==> src/rtl/cache_fill_fsm.sv <==
// Cache block fill sequencer: one miss issues BLOCK_WORDS reads, writes returns, then tags.
// Optional fill statistics counter enabled by defining CACHE_FILL_STATS_EN.
module cache_fill_fsm #(
  parameter int BLOCK_WORDS = 8,
  parameter int ADDR_W      = 16
) (
  input  logic                           clk,
  input  logic                           rst_n,
  input  logic                           miss_detected,
  input  logic [ADDR_W-1:0]              miss_address,
  input  logic                           memory_data_valid,
  output logic                           fsm_busy,
  output logic                           mem_read_en,
  output logic [ADDR_W-1:0]              memory_address,
  output logic                           write_data_array,
  output logic [$clog2(BLOCK_WORDS)-1:0] data_word_sel,
  output logic                           write_tag_array,
  output logic [15:0]                    fill_count
);

  localparam int SelW = $clog2(BLOCK_WORDS);
  localparam int CntW = SelW + 1;
  localparam logic [CntW-1:0] NumWords = CntW'(BLOCK_WORDS);
  localparam logic [CntW-1:0] LastWord = CntW'(BLOCK_WORDS - 1);
  localparam logic [ADDR_W-1:0] OffMask =
    ADDR_W'(2 * BLOCK_WORDS - 1);

  typedef enum logic {
    Idle = 1'b0,
    Fill = 1'b1
  } state_t;

  state_t            stateQ, stateD;
  logic [ADDR_W-1:0] baseQ;
  logic [CntW-1:0]   issueCnt;
  logic [CntW-1:0]   retCnt;
  logic              issuing;
  logic              startFill;

  always_comb begin
    stateD           = stateQ;
    issuing          = 1'b0;
    startFill        = 1'b0;
    mem_read_en      = 1'b0;
    memory_address   = baseQ;
    write_data_array = 1'b0;
    write_tag_array  = 1'b0;
    data_word_sel    = '0;
    unique case (stateQ)
      Idle: begin
        if (miss_detected) begin
          startFill = 1'b1;
          stateD    = Fill;
        end
      end
      Fill: begin
        if (issueCnt < NumWords) begin
          issuing        = 1'b1;
          mem_read_en    = 1'b1;
          memory_address = baseQ + (ADDR_W'(issueCnt) << 1);
        end
        if (memory_data_valid) begin
          write_data_array = 1'b1;
          data_word_sel    = retCnt[SelW-1:0];
          // Tag goes in with the last word so the block becomes valid atomically.
          if (retCnt == LastWord) begin
            write_tag_array = 1'b1;
            stateD          = Idle;
          end
        end
      end
      default: stateD = Idle;
    endcase
  end

  always_ff @(posedge clk or negedge rst_n) begin
    if (!rst_n) begin
      stateQ   <= Idle;
      baseQ    <= '0;
      issueCnt <= '0;
      retCnt   <= '0;
    end else begin
      stateQ <= stateD;
      if (startFill) begin
        baseQ    <= miss_address & ~OffMask;
        issueCnt <= '0;
        retCnt   <= '0;
      end else begin
        if (issuing)          issueCnt <= issueCnt + 1'b1;
        if (write_data_array) retCnt   <= retCnt + 1'b1;
      end
    end
  end

  assign fsm_busy = (stateQ == Fill);

`ifdef CACHE_FILL_STATS_EN
  logic [15:0] fillCntQ;

  always_ff @(posedge clk or negedge rst_n) begin
    if (!rst_n) begin
      fillCntQ <= '0;
    end else if (write_tag_array && fillCntQ != 16'hFFFF) begin
      fillCntQ <= fillCntQ + 16'd1;
    end
  end

  assign fill_count = fillCntQ;
`else
  assign fill_count = 16'd0;
`endif

endmodule
==> config.mk <==
export PLATFORM = ihp-sg13g2
export DESIGN_NAME = cache_fill_fsm
export DESIGN_NICKNAME = d
export VERILOG_FILES = /design/src/rtl/cache_fill_fsm.sv
export SDC_FILE = /design/constraint.sdc
export NUM_CORES = 1
export LEC_CHECK = 0
export BUFFER_PORTS_ARGS = -buffer_cell sg13g2_buf_2
export CORE_MARGIN = 20
export CORE_UTILIZATION = 45
export DETAILED_ROUTE_END_ITERATION = 12
export PLACE_DENSITY = 0.8
export SYNTH_ARGS = -nofsm -noshare
export SYNTH_HDL_FRONTEND = slang
export SYNTH_SLANG_ARGS = --single-unit
==> constraint.sdc <==
create_clock -name clk -period 0.86 [get_ports clk]
set_input_delay 0.086 -clock clk [delete_from_list [all_inputs] [get_ports clk]]
set_output_delay 0.086 -clock clk [all_outputs]
set_load 0.005 [all_outputs]
After elaboration in Yosys (flattened, before gate mapping):

Cells that the tools add are included.

* bitwise logic cells: 1
* reductions and logical operators: 2
* equality and inequality tests: 1
* order comparisons: 1
* $add $sub $neg: 3
* mux-type cells: 20

Operator list (count)
* 2-to-1 mux 16 bit: 2
* adder 16 x 5 -> 16 bit: 1
* 2-to-1 mux 4 bit: 4
* 2-to-1 mux 1 bit: 11
* adder 4 x 1 -> 4 bit, second input constant: 2
* 2-to-1 mux 3 bit: 2
* equality test 4 x 3 -> 1 bit, second input constant: 1
* < comparator 4 bit, second input constant: 1
* nonzero test 2 bit: 2
* case mux 1 bit (2 select lines): 1
* NOT 1 bit: 1

* bits in registers: 21

Depth between registers and ports, before layout:

Gate-level depths: netlist of run 1.

* depth in word-level cells: 5
* gate-level depth with buffers: 4
* gate-level depth less buffers: 3

Worst setup path after synthesis of run 1:

OpenSTA, ideal clock, no wires.

* path kind: register to register
* from: register stateQ, in the netlist fsm_busy
* to: register retCnt[3]
* slack: 67 ps
* data arrival time: 674 ps
* stages on the path, launching flop included: 4
* buffers on the path: 0
* required time: 741 ps
* setup time: 119 ps
* cell sequence: dfrbpq_1 nand4_1 or2_1 a21o_1

* cells in the longest elaborated chain, start to end: 2
* elaborated cells on any way between the ends: 4
* those cells by class: mux: 3; reduce/logical: 1

RTL lines
* start, declared: RTL line 33 `state_t stateQ, stateD;`
* start signal, assigned: RTL line 78 `stateQ <= Idle;`
* start signal, assigned: RTL line 83 `stateQ <= stateD;`
* 2-to-1 mux 1 bit: RTL line 49 `unique case (stateQ)`
* 2-to-1 mux 4 bit / nonzero test 2 bit (equally long branches)
* end signal, assigned: RTL line 90 `if (write_data_array) retCnt <= retCnt + 1'b1;`
* end, declared: RTL line 36 `logic [CntW-1:0] retCnt;`

Parallel ways exist; a longest one is shown, timed or not.
A chain may end at the register's enable or synchronous reset.

Worst setup path after layout of run 1:

* from: register stateQ, in the netlist fsm_busy
* to: output data_word_sel[0]

* cells in the longest elaborated chain, start to end: 1

RTL lines
* 2-to-1 mux 3 bit: RTL line 49
* end, declared: RTL line 16 `output logic [$clog2(BLOCK_WORDS)-1:0] data_word_sel,`

Every way passes these cells.

==> results of run 1 <==
metrics by stage:
stage / cell area, um^2 / total power (uW) / worst slack [ns]
after floorplan: 1890 / 2540 / 0.0674
after global placement: 2140 / 2920 / 0.0239
after detailed placement: 2140 / 2960 / 0.0143
after CTS: 2280 / 3350 / -0.0697
after global routing: 2330 / 3540 / -0.106
final: 2330 / 3370 / -0.0349
layout by cell type, fill, tap and decap left out, types with 2 or more instances in the layout:
cell / count
sg13g2_buf_8: 2
sg13g2_tielo: 17
sg13g2_mux2_1: 13
sg13g2_buf_2: 46
sg13g2_inv_1: 8
sg13g2_and2_1: 5
sg13g2_xor2_1: 2
sg13g2_nor2_1: 6
sg13g2_dfrbpq_2: 3
sg13g2_o21ai_1: 4
sg13g2_buf_1: 11
sg13g2_dfrbpq_1: 18
sg13g2_nand3_1: 2
worst max-delay path by stage:
stage | slack, ns | to | cells past startpoint | startpoint
after detailed placement | 0.01 | retCnt[3]$_DFFE_PN0P_ | 3 | fsm_busy$_DFF_PN0_
final | -0.03 | data_word_sel[0] | 5 | fsm_busy$_DFF_PN0_
after global placement | 0.02 | retCnt[3]$_DFFE_PN0P_ | 3 | fsm_busy$_DFF_PN0_
after CTS | -0.07 | write_tag_array | 3 | fsm_busy$_DFF_PN0_
after global routing | -0.11 | write_tag_array | 3 | fsm_busy$_DFF_PN0_
after floorplan | 0.07 | retCnt[3]$_DFFE_PN0P_ | 3 | fsm_busy$_DFF_PN0_
final cells by class:
type | count | share of cell area [%]
multi-input combinational | 46 | 24.5
sequential | 21 | 44.4
inverter | 5 | 1.17
timing repair buffer | 55 | 22.0
clock buffer | 5 | 1.95
clock inverter | 3 | 0.701
tie | 17 | 5.30
state kept, by name (all words and copies together), names as in the netlist:
register	cells
baseQ	12
fsm_busy	1
issueCnt	4
retCnt	4
power breakdown:
part | internal, uW | switching, uW
Sequential | 1920 | 175
Clock | 127 | 213
Combinational | 568 | 365
Total | 2620 | 753
per-layer routing:
metal / vias up / global-route usage, %
Metal1: 400 / -
Metal5: - / 0
Metal2: 338 / 12.5
Metal4: 0 / 0
Metal3: 8 / 8.31
logic make-up (layout without fill, tap and decap cells):
logic type / count (synthesis) / after routing / synth area share [%]
other cells: 1 / 17 / 0.408
flops: 21 / 21 / 57.9
compound gates: 6 / 6 / 3.27
xor+xnor: 3 / 3 / 2.45
buf+inv: 23 / 68 / 9.80
simple gates: 24 / 24 / 13.0
mux: 13 / 13 / 13.3
worst max-delay path: cells and delay by family, from the launching register on:
family        cells  cell delay (ns)
simple gates      1             0.10
buf+inv           4             0.28
flops             1             0.23
timing repair:
item | 4_1_cts | 5_1_grt
pin swaps | 2 | 4
endpoints found under the setup margin | 13 | 16
setup buffers | 9 | 3
resized for setup | 5 | 4
cloned | 0 | 0
==> impl_metrics.json, run 1 <==
{
  "synth.top_cells.by_area": "sg13g2_dfrbpq_1 (58%), sg13g2_mux2_1 (13%), sg13g2_buf_1 (6.9%)",
  "synth_common_cells": "sg13g2_dfrbpq_1 (21), sg13g2_buf_1 (17), sg13g2_mux2_1 (13), sg13g2_and2_1 (6), sg13g2_nor2_1 (6)",
  "cts.path.max_buffers": 2,
  "via_per_inst": 4.91,
  "register_bit_total_from_synthesis": 21,
  "top_layer": "Metal4",
  "grt_setup_unrepaired": "yes",
  "worstPathArrival_ns": 0.81,
  "clk-insertion-delay-late_ns": 0.20,
  "max_fanout_violation_count": 0,
  "synth_cell_types": 24,
  "clock_sink_count": 21,
  "overflow": 0,
  "post_cts_hold_buffer_count": 0,
  "synthMostInstantiatedCell": "sg13g2_dfrbpq_1",
  "min_period_over_period_pct": 104,
  "dp.final_hpwl_um": 2950,
  "tritoncts.num_buffers": 5,
  "type_of_the_setup_path_with_the_least_slack": "register to output port",
  "setup_viol": 4,
  "chipWidth_um": 103,
  "whs_ns": 0.0526,
  "final-instance-count-excl-fill": 152,
  "tightest_slew_ns": 0.158,
  "critical-path-max-stage-delay_ns": 0.23,
  "number_of_global_route_vias_before_repair": 805,
  "most_repeated_library_cell_on_the_critical_path": "sg13g2_buf_2",
  "num-nets-final": 171,
  "yosys_warnings": 1,
  "final-seq-area_um2": 1030,
  "dominantRegCellSynth": "sg13g2_dfrbpq_1",
  "final_util_pct": 65.8,
  "critPathLaunchType": "register",
  "timing.critical_path.cells": "buf_2 > buf_1 > nand3_1 > inv_1 > buf_2",
  "combined_area_of_the_multi_input_logic_cells_um2": 570,
  "top_cell_type_by_total_area_after_synthesis": "sg13g2_dfrbpq_1",
  "cap_violations": 0,
  "ff2ff_setup_slack_ns": 0.04,
  "fillerInstances": 183,
  "synth_top_area_share_pct": 57.9,
  "fmax_mhz": 1120,
  "r2r-start": "fsm_busy$_DFF_PN0_",
  "power_density_nw_per_um2": 1450,
  "core.rowCount": 15,
  "placed_cells_incl_taps": 133,
  "violated_checks": "setup timing",
  "hold_path.startpoint": "miss_detected",
  "tritoncts_clock_tree": "done",
  "detail-route-antenna-nets": 0,
  "postSynthCellCount": 91,
  "fp.dieArea_um2": 10600,
  "dr.pass1.iters": 4,
  "worst-r2r-cell-count": 4,
  "drt-metal2-wl_um": 1950,
  "syn_to_final_growth_pct": 31.0,
  "vdd_ir_drop_max_mv": 9.73,
  "post-route-min-period_ns": 0.895,
  "floorplan.io_pins": 59,
  "die_h_um": 103,
  "timing.critical_path.required_ns": 0.77,
  "diodes_inserted": 0,
  "seq_area_frac_synth_pct": 57.9,
  "final.setup.tns_ns": -0.119,
  "pin_count_of_the_biggest_net_entering_global_routing": 9,
  "outcome": "finished with violations",
  "hold_end": "issueCnt[3]$_DFFE_PN0P_",
  "h-tree-depth": 2,
  "wl_per_cell_um": 25.1,
  "post_route_cells_drive_above_1_share_pct": 36.2,
  "taps": 0,
  "critical_path.max_fanout": 6,
  "cellLeakagePower_uw": 0.0898,
  "dr_wl_metal3_um": 1840,
  "whs_path_depth": 2,
  "antenna_found_initial": 0,
  "postLayoutSetupSlackWorst_ns": -0.0349,
  "grt_first_pass_wirelength_um": 5630,
  "routed-wl-metal4_um": 21,
  "avgSynthCellArea_um2": 19.5,
  "floorplan.core_area_um2": 3540,
  "timing.final.max_slew_violations": 0,
  "initial_core_utilization_pct": 50.3,
  "io_buffer_count": 37,
  "min-delay-path-class": "primary input to register",
  "totalWireLength_um": 3820,
  "globalplace.congestion": 0.524,
  "drt_iter0_markers": 62,
  "worst_path_max_delay_cell": "sg13g2_dfrbpq_2",
  "worst_setup_path_end_kind": "output port",
  "global_router_s_overall_resource_usage_pct": 5.08,
  "skew_final_ns": 0.00850,
  "reg_clk_slew_reported_paths_ns": 0.07,
  "final-hold-violation-count": 0,
  "worstReg2RegEnd": "retCnt[3]$_DFFE_PN0P_",
  "route.detailed.drc": 0,
  "combined_area_of_all_synthesized_cells_um2": 1780,
  "root_buffer": "sg13g2_buf_2",
  "slew_headroom_pct": 93.7,
  "route.vias.total": 746
}
Power figures use the tool's default switching activity.
==> inputs of run 2 (changes only) <==
==> constraint.sdc (replaced) <==
create_clock -name clk -period 0.86 [get_ports clk]
set_input_delay 0.043 -clock clk [delete_from_list [all_inputs] [get_ports clk]]
set_output_delay 0.043 -clock clk [all_outputs]
set_load 0.005 [all_outputs]
==> run 2 against run 1 <==
  * The run still ends with setup timing unresolved
  * Combinational power shrank 1%
  * Sequential share of layout area grew 0.14 points
  * Critical path depth is the same
  * Utilization shrank 0.21 points
  * Sequential power is essentially flat
  * Worst hold slack lost 0.016 ns
  * Register-to-register slack lost 0.03 ns
  * Sequential cell count is the same
  * Clock power shrank 2%
  * Largest cell class unchanged
  * Highest routed layer unchanged
==> impl_metrics.json, run 2 (same netlist as run 1, synthesis figures left out) <==
{
  "wl_per_cell_um": 24.6,
  "h-tree-depth": 2,
  "global_router_s_overall_resource_usage_pct": 4.93,
  "slew_headroom_pct": 93.8,
  "reg_clk_slew_reported_paths_ns": 0.06,
  "vdd_ir_drop_max_mv": 11.3,
  "min_period_over_period_pct": 105,
  "cts.path.max_buffers": 2,
  "critical_path_buf_inv_count": 3,
  "via_per_inst": 4.93,
  "core.rowCount": 15,
  "fmax_mhz": 1110,
  "skew_final_ns": 0.00461,
  "timing.critical_path.cells": "buf_1 > buf_8 > and2_2 > and2_1 > buf_2",
  "worst_path_max_delay_cell": "sg13g2_dfrbpq_2",
  "placed_cells_incl_taps": 132,
  "root_buffer": "sg13g2_buf_2",
  "chipWidth_um": 103,
  "final_util_pct": 65.6,
  "antenna_found_initial": 0,
  "route.vias.total": 749,
  "grt_first_pass_wirelength_um": 5460,
  "cap_violations": 0,
  "dr.pass1.iters": 4,
  "totalPowerFinal_uw": 3350,
  "placement.setup.worst_slack_ns": 0.0190,
  "final-seq-area_um2": 1030,
  "dp.final_hpwl_um": 2950,
  "fp.dieArea_um2": 10600,
  "diodes_inserted": 0,
  "totalWireLength_um": 3750,
  "detail-route-antenna-nets": 0,
  "post-route-min-period_ns": 0.902,
  "tritoncts.num_buffers": 5,
  "die_h_um": 103,
  "max_fanout_violation_count": 0,
  "cellLeakagePower_uw": 0.0895,
  "postLayoutSetupSlackWorst_ns": -0.0419,
  "clk-insertion-delay-late_ns": 0.19,
  "tritoncts_clock_tree": "done",
  "timing.critical_path.required_ns": 0.82,
  "combined_area_of_the_multi_input_logic_cells_um2": 570,
  "mostFrequentLayoutCells": "sg13g2_buf_2 (45), sg13g2_dfrbpq_1 (18), sg13g2_tielo (17), sg13g2_mux2_1 (13), sg13g2_buf_1 (12)",
  "whs_path_depth": 2,
  "min-delay-path-class": "primary input to register",
  "taps": 0,
  "regMostFlops": "baseQ",
  "layout_commonest_cell": "sg13g2_buf_2",
  "floorplan.core_area_um2": 3540,
  "setup_viol": 2,
  "pin_count_of_the_biggest_net_entering_global_routing": 9,
  "worst_setup_path_end_kind": "output port",
  "initial_core_utilization_pct": 50.3,
  "final-hold-violation-count": 0,
  "final-instance-count-excl-fill": 152,
  "power_density_nw_per_um2": 1440,
  "num-nets-final": 171,
  "critical_path.top_delay_family": "buffers and inverters",
  "number_of_global_route_vias_before_repair": 803,
  "floorplan.io_pins": 59,
  "critPathLaunchType": "register",
  "syn_to_final_growth_pct": 30.6,
  "critical-path-max-stage-delay_ns": 0.22,
  "tightest_slew_ns": 0.156,
  "final.setup.tns_ns": -0.0742,
  "worst-r2r-cell-count": 6,
  "route.detailed.drc": 0,
  "clock_sink_count": 21,
  "fillerInstances": 182,
  "drt_iter0_markers": 26,
  "post_route_cells_drive_above_1_share_pct": 35.5,
  "timing.final.max_slew_violations": 0,
  "outcome": "finished with violations",
  "critical_path.max_fanout": 5,
  "globalplace.congestion": 0.524,
  "io_buffer_count": 37,
  "logic_depth_of_the_worst_setup_path_including_buffers": 5,
  "biggestRegsByFlops": "baseQ x12, issueCnt x4, retCnt x4",
  "max_reg_flops": 12,
  "overflow": 0,
  "worstPathArrival_ns": 0.86,
  "violated_checks": "setup timing",
  "type_of_the_setup_path_with_the_least_slack": "register to output port",
  "grt_setup_unrepaired": "yes"
}
run 2: cell types whose count changed in the layout (fill, tap and decap cells not counted), sizes merged:
cell,previous run,this run
dlygate4sd3,0,1
buf,60,59
run 2: metal layers:
layer	track usage (%)	wire, um
Metal2	10.9	1870
Metal3	8.99	1850
Metal4	0	20
Metal5	0	0
run 2: through the flow:
| step | cell area, um^2 | hold WS [ns] |
|---|---|---|
| after floorplan | 1890 | 0.124 |
| after global placement | 2130 | 0.227 |
| after detailed placement | 2130 | 0.225 |
| after CTS | 2230 | 0.00774 |
| after global routing | 2320 | 0.0130 |
| final | 2320 | 0.0367 |
run 2: final cells by class:
type,count,share of cell area (%)
inverter,5,1.25
multi-input combinational,46,24.5
sequential,21,44.5
tie,17,5.31
clock buffer,5,1.95
clock inverter,3,0.703
timing repair buffer,55,21.7
run 2: worst register-to-register path: stages, from the launching register on:
cell             delay (ns)
sg13g2_dfrbpq_2        0.22
sg13g2_buf_1           0.09
sg13g2_buf_8           0.08
sg13g2_nand3_1         0.10
sg13g2_buf_1           0.10
sg13g2_xor2_1          0.09
sg13g2_nor2_1          0.06
run 2: path summary, 6_finish.rpt:
| kind | startpoint | endpoint | slack [ns] |
|---|---|---|---|
| hold / removal | miss_address[15] | baseQ[15]$_DFFE_PN0P_ | 0.04 |
| max in group asynchronous | rst_n | baseQ[10]$_DFFE_PN0P_ | 0.58 |
| setup / recovery | fsm_busy$_DFF_PN0_ | data_word_sel[2] | -0.04 |
| setup reg to reg | fsm_busy$_DFF_PN0_ | retCnt[1]$_DFFE_PN0P_ | 0.01 |
| hold reg to reg | baseQ[15]$_DFFE_PN0P_ | baseQ[15]$_DFFE_PN0P_ | 0.33 |
| min in group asynchronous | rst_n | retCnt[0]$_DFFE_PN0P_ | 0.08 |
run 2: power by group:
group / switching [uW] / internal (uW)
logic: 361 / 558
registers: 170 / 1920
clock network: 208 / 127
run 2: what timing repair did:
item,CTS,global route
endpoints found under the setup margin,8,8
setup buffers,5,7
hold buffers,0,1
endpoints found under the hold margin,0,1
pin swaps,2,3
resized for setup,4,4
==> inputs of run 3 (changes only) <==
==> constraint.sdc (replaced) <==
create_clock -name clk -period 0.86 [get_ports clk]
set_input_delay 0.043 -clock clk [delete_from_list [all_inputs] [get_ports clk]]
set_output_delay 0.043 -clock clk [all_outputs]
set_load 0.1 [all_outputs]
==> run 3 against run 2 <==
  * The run still ends with setup timing unresolved
  * Count of clock-buffer cells in the layout did not move
  * Combinational power rose to 2.9 times the previous value
  * Critical path depth fell by 1
==> impl_metrics.json, run 3 (same netlist as run 1, synthesis figures left out) <==
{
  "outcome": "finished with violations",
  "violated_checks": "setup timing",
  "dr.pass1.iters": 4,
  "core.rowCount": 15,
  "p_comb_share_pct": 51.9,
  "route.detailed.drc": 0,
  "tightest_slew_ns": 0.222,
  "post-route-min-period_ns": 0.942,
  "skew_final_ns": 0.00454,
  "diodes_inserted": 0,
  "taps": 0,
  "slew_headroom_pct": 91.1,
  "wl_per_cell_um": 27.4,
  "min_period_over_period_pct": 110,
  "totalPowerFinal_uw": 5100,
  "final-seq-area_um2": 1040,
  "fp.dieArea_um2": 10600,
  "io_buffer_count": 37,
  "regMostFlops": "baseQ",
  "postLayoutSetupSlackWorst_ns": -0.0817,
  "floorplan.io_pins": 59,
  "min-delay-path-class": "primary input to register",
  "die_h_um": 103,
  "fmax_mhz": 1060,
  "dp.final_hpwl_um": 3250,
  "max_fanout_violation_count": 0,
  "grt_setup_unrepaired": "yes",
  "clk-insertion-delay-late_ns": 0.20,
  "dpl-instance-area_um2": 2390,
  "timing.final.max_slew_violations": 0,
  "p_clk_share_pct": 6.8,
  "critPathLaunchType": "register",
  "tritoncts.num_buffers": 5,
  "chipWidth_um": 103,
  "grt_first_pass_wirelength_um": 6130,
  "power.share.sequential_pct": 41.2,
  "cts.path.max_buffers": 2,
  "drt_iter0_markers": 52,
  "fillerInstances": 149,
  "sw_frac_of_total_pct": 43.4,
  "via_per_inst": 5.15,
  "syn_to_final_growth_pct": 49.3,
  "mostFrequentLayoutCells": "sg13g2_buf_2 (37), sg13g2_tielo (17), sg13g2_dfrbpq_1 (17), sg13g2_buf_1 (15), sg13g2_mux2_1 (13)",
  "antenna_found_initial": 0,
  "timing.critical_path.required_ns": 0.82,
  "totalWireLength_um": 4280,
  "combined_area_of_the_multi_input_logic_cells_um2": 591,
  "max_reg_flops": 12,
  "clock_sink_count": 21,
  "reg_clk_slew_reported_paths_ns": 0.07,
  "root_buffer": "sg13g2_buf_2",
  "critical_path.max_fanout": 5,
  "initial_core_utilization_pct": 50.3,
  "vdd_ir_drop_max_mv": 9.18,
  "globalplace.congestion": 0.543,
  "route.vias.total": 804,
  "whs_ns": 0.0305,
  "overflow": 0,
  "final_non_filler_cell_area_um2": 2650,
  "final.setup.tns_ns": -0.337,
  "post_route_cells_drive_above_1_share_pct": 41.7,
  "num-nets-final": 175,
  "cellLeakagePower_uw": 0.0821,
  "final-hold-violation-count": 0,
  "floorplan.core_area_um2": 3540,
  "number_of_global_route_vias_before_repair": 816,
  "pin_count_of_the_biggest_net_entering_global_routing": 9,
  "switching_power_uw": 2220,
  "tritoncts_clock_tree": "done",
  "placed_cells_incl_taps": 135,
  "worst_setup_path_end_kind": "output port",
  "power_density_nw_per_um2": 1920,
  "layout_commonest_cell": "sg13g2_buf_2",
  "type_of_the_setup_path_with_the_least_slack": "register to output port",
  "final-instance-count-excl-fill": 156,
  "global_router_s_overall_resource_usage_pct": 5.57,
  "internal-power_uw": 2890,
  "worstPathArrival_ns": 0.90,
  "setup_viol": 8,
  "detail-route-antenna-nets": 0,
  "biggestRegsByFlops": "baseQ x12, issueCnt x4, retCnt x4",
  "cap_violations": 0,
  "h-tree-depth": 2
}
-- run 3: layout make-up --
cell class	instances	area share (%)
inverters	5	1.37
clock buffers	5	1.71
tie cells	17	4.65
flip-flops and latches	21	39.0
multi-input cells	46	22.3
clock inverters	3	0.615
repair buffers	59	30.3
-- run 3: timing repair --
item                       CTS  global route
setup buffers                7             7
hold buffers                 0             1
gates resized for setup     11             7
hold endpoints to repair     0             1
setup endpoints to repair    8            13
pin swaps                    4             4
-- run 3: path summary, 6_finish.rpt --
path                       cells after the start  slack (ns)                       to                     from
max                                            4       -0.08          write_tag_array       fsm_busy$_DFF_PN0_
min                                            2        0.03    baseQ[10]$_DFFE_PN0P_         miss_address[10]
max reg2reg                                    6       -0.05  issueCnt[2]$_DFFE_PN0P_       fsm_busy$_DFF_PN0_
min reg2reg                                    2        0.32  issueCnt[3]$_DFFE_PN0P_  issueCnt[3]$_DFFE_PN0P_
max in group asynchronous                      2        0.53  issueCnt[3]$_DFFE_PN0P_                    rst_n
min in group asynchronous                      1        0.06    retCnt[0]$_DFFE_PN0P_                    rst_n
-- run 3: critical path: stages (launching register included) --
cell	delay (ns)
sg13g2_dfrbpq_2	0.22
sg13g2_nand4_1	0.15
sg13g2_nor3_2	0.11
sg13g2_buf_2	0.12
sg13g2_buf_16	0.09
-- run 3: power by group through the flow --
stage / clock, uW / combinational (uW) / sequential [uW]
after floorplan: 0 / 899 / 3050
after global placement: 0 / 2430 / 2090
after detailed placement: 0 / 2460 / 2120
after CTS: 357 / 2550 / 2100
after global routing: 392 / 2760 / 2140
final: 347 / 2650 / 2100
-- run 3: metrics by stage --
step	utilization (%)	setup slack, ns
final	75.0	-0.0817
after global placement	67.4	0.0572
after floorplan	-	-0.620
after detailed placement	67.4	0.0237
after global routing	75.0	-0.153
after CTS	72.0	-0.104
-- run 3: layer usage --
metal / track usage [%] / up-vias / wire [um]
Metal1: - / 415 / -
Metal3: 8.51 / 9 / 1790
Metal2: 14.5 / 380 / 2450
Metal4: 0 / 0 / 44
Metal5: 0 / - / 0
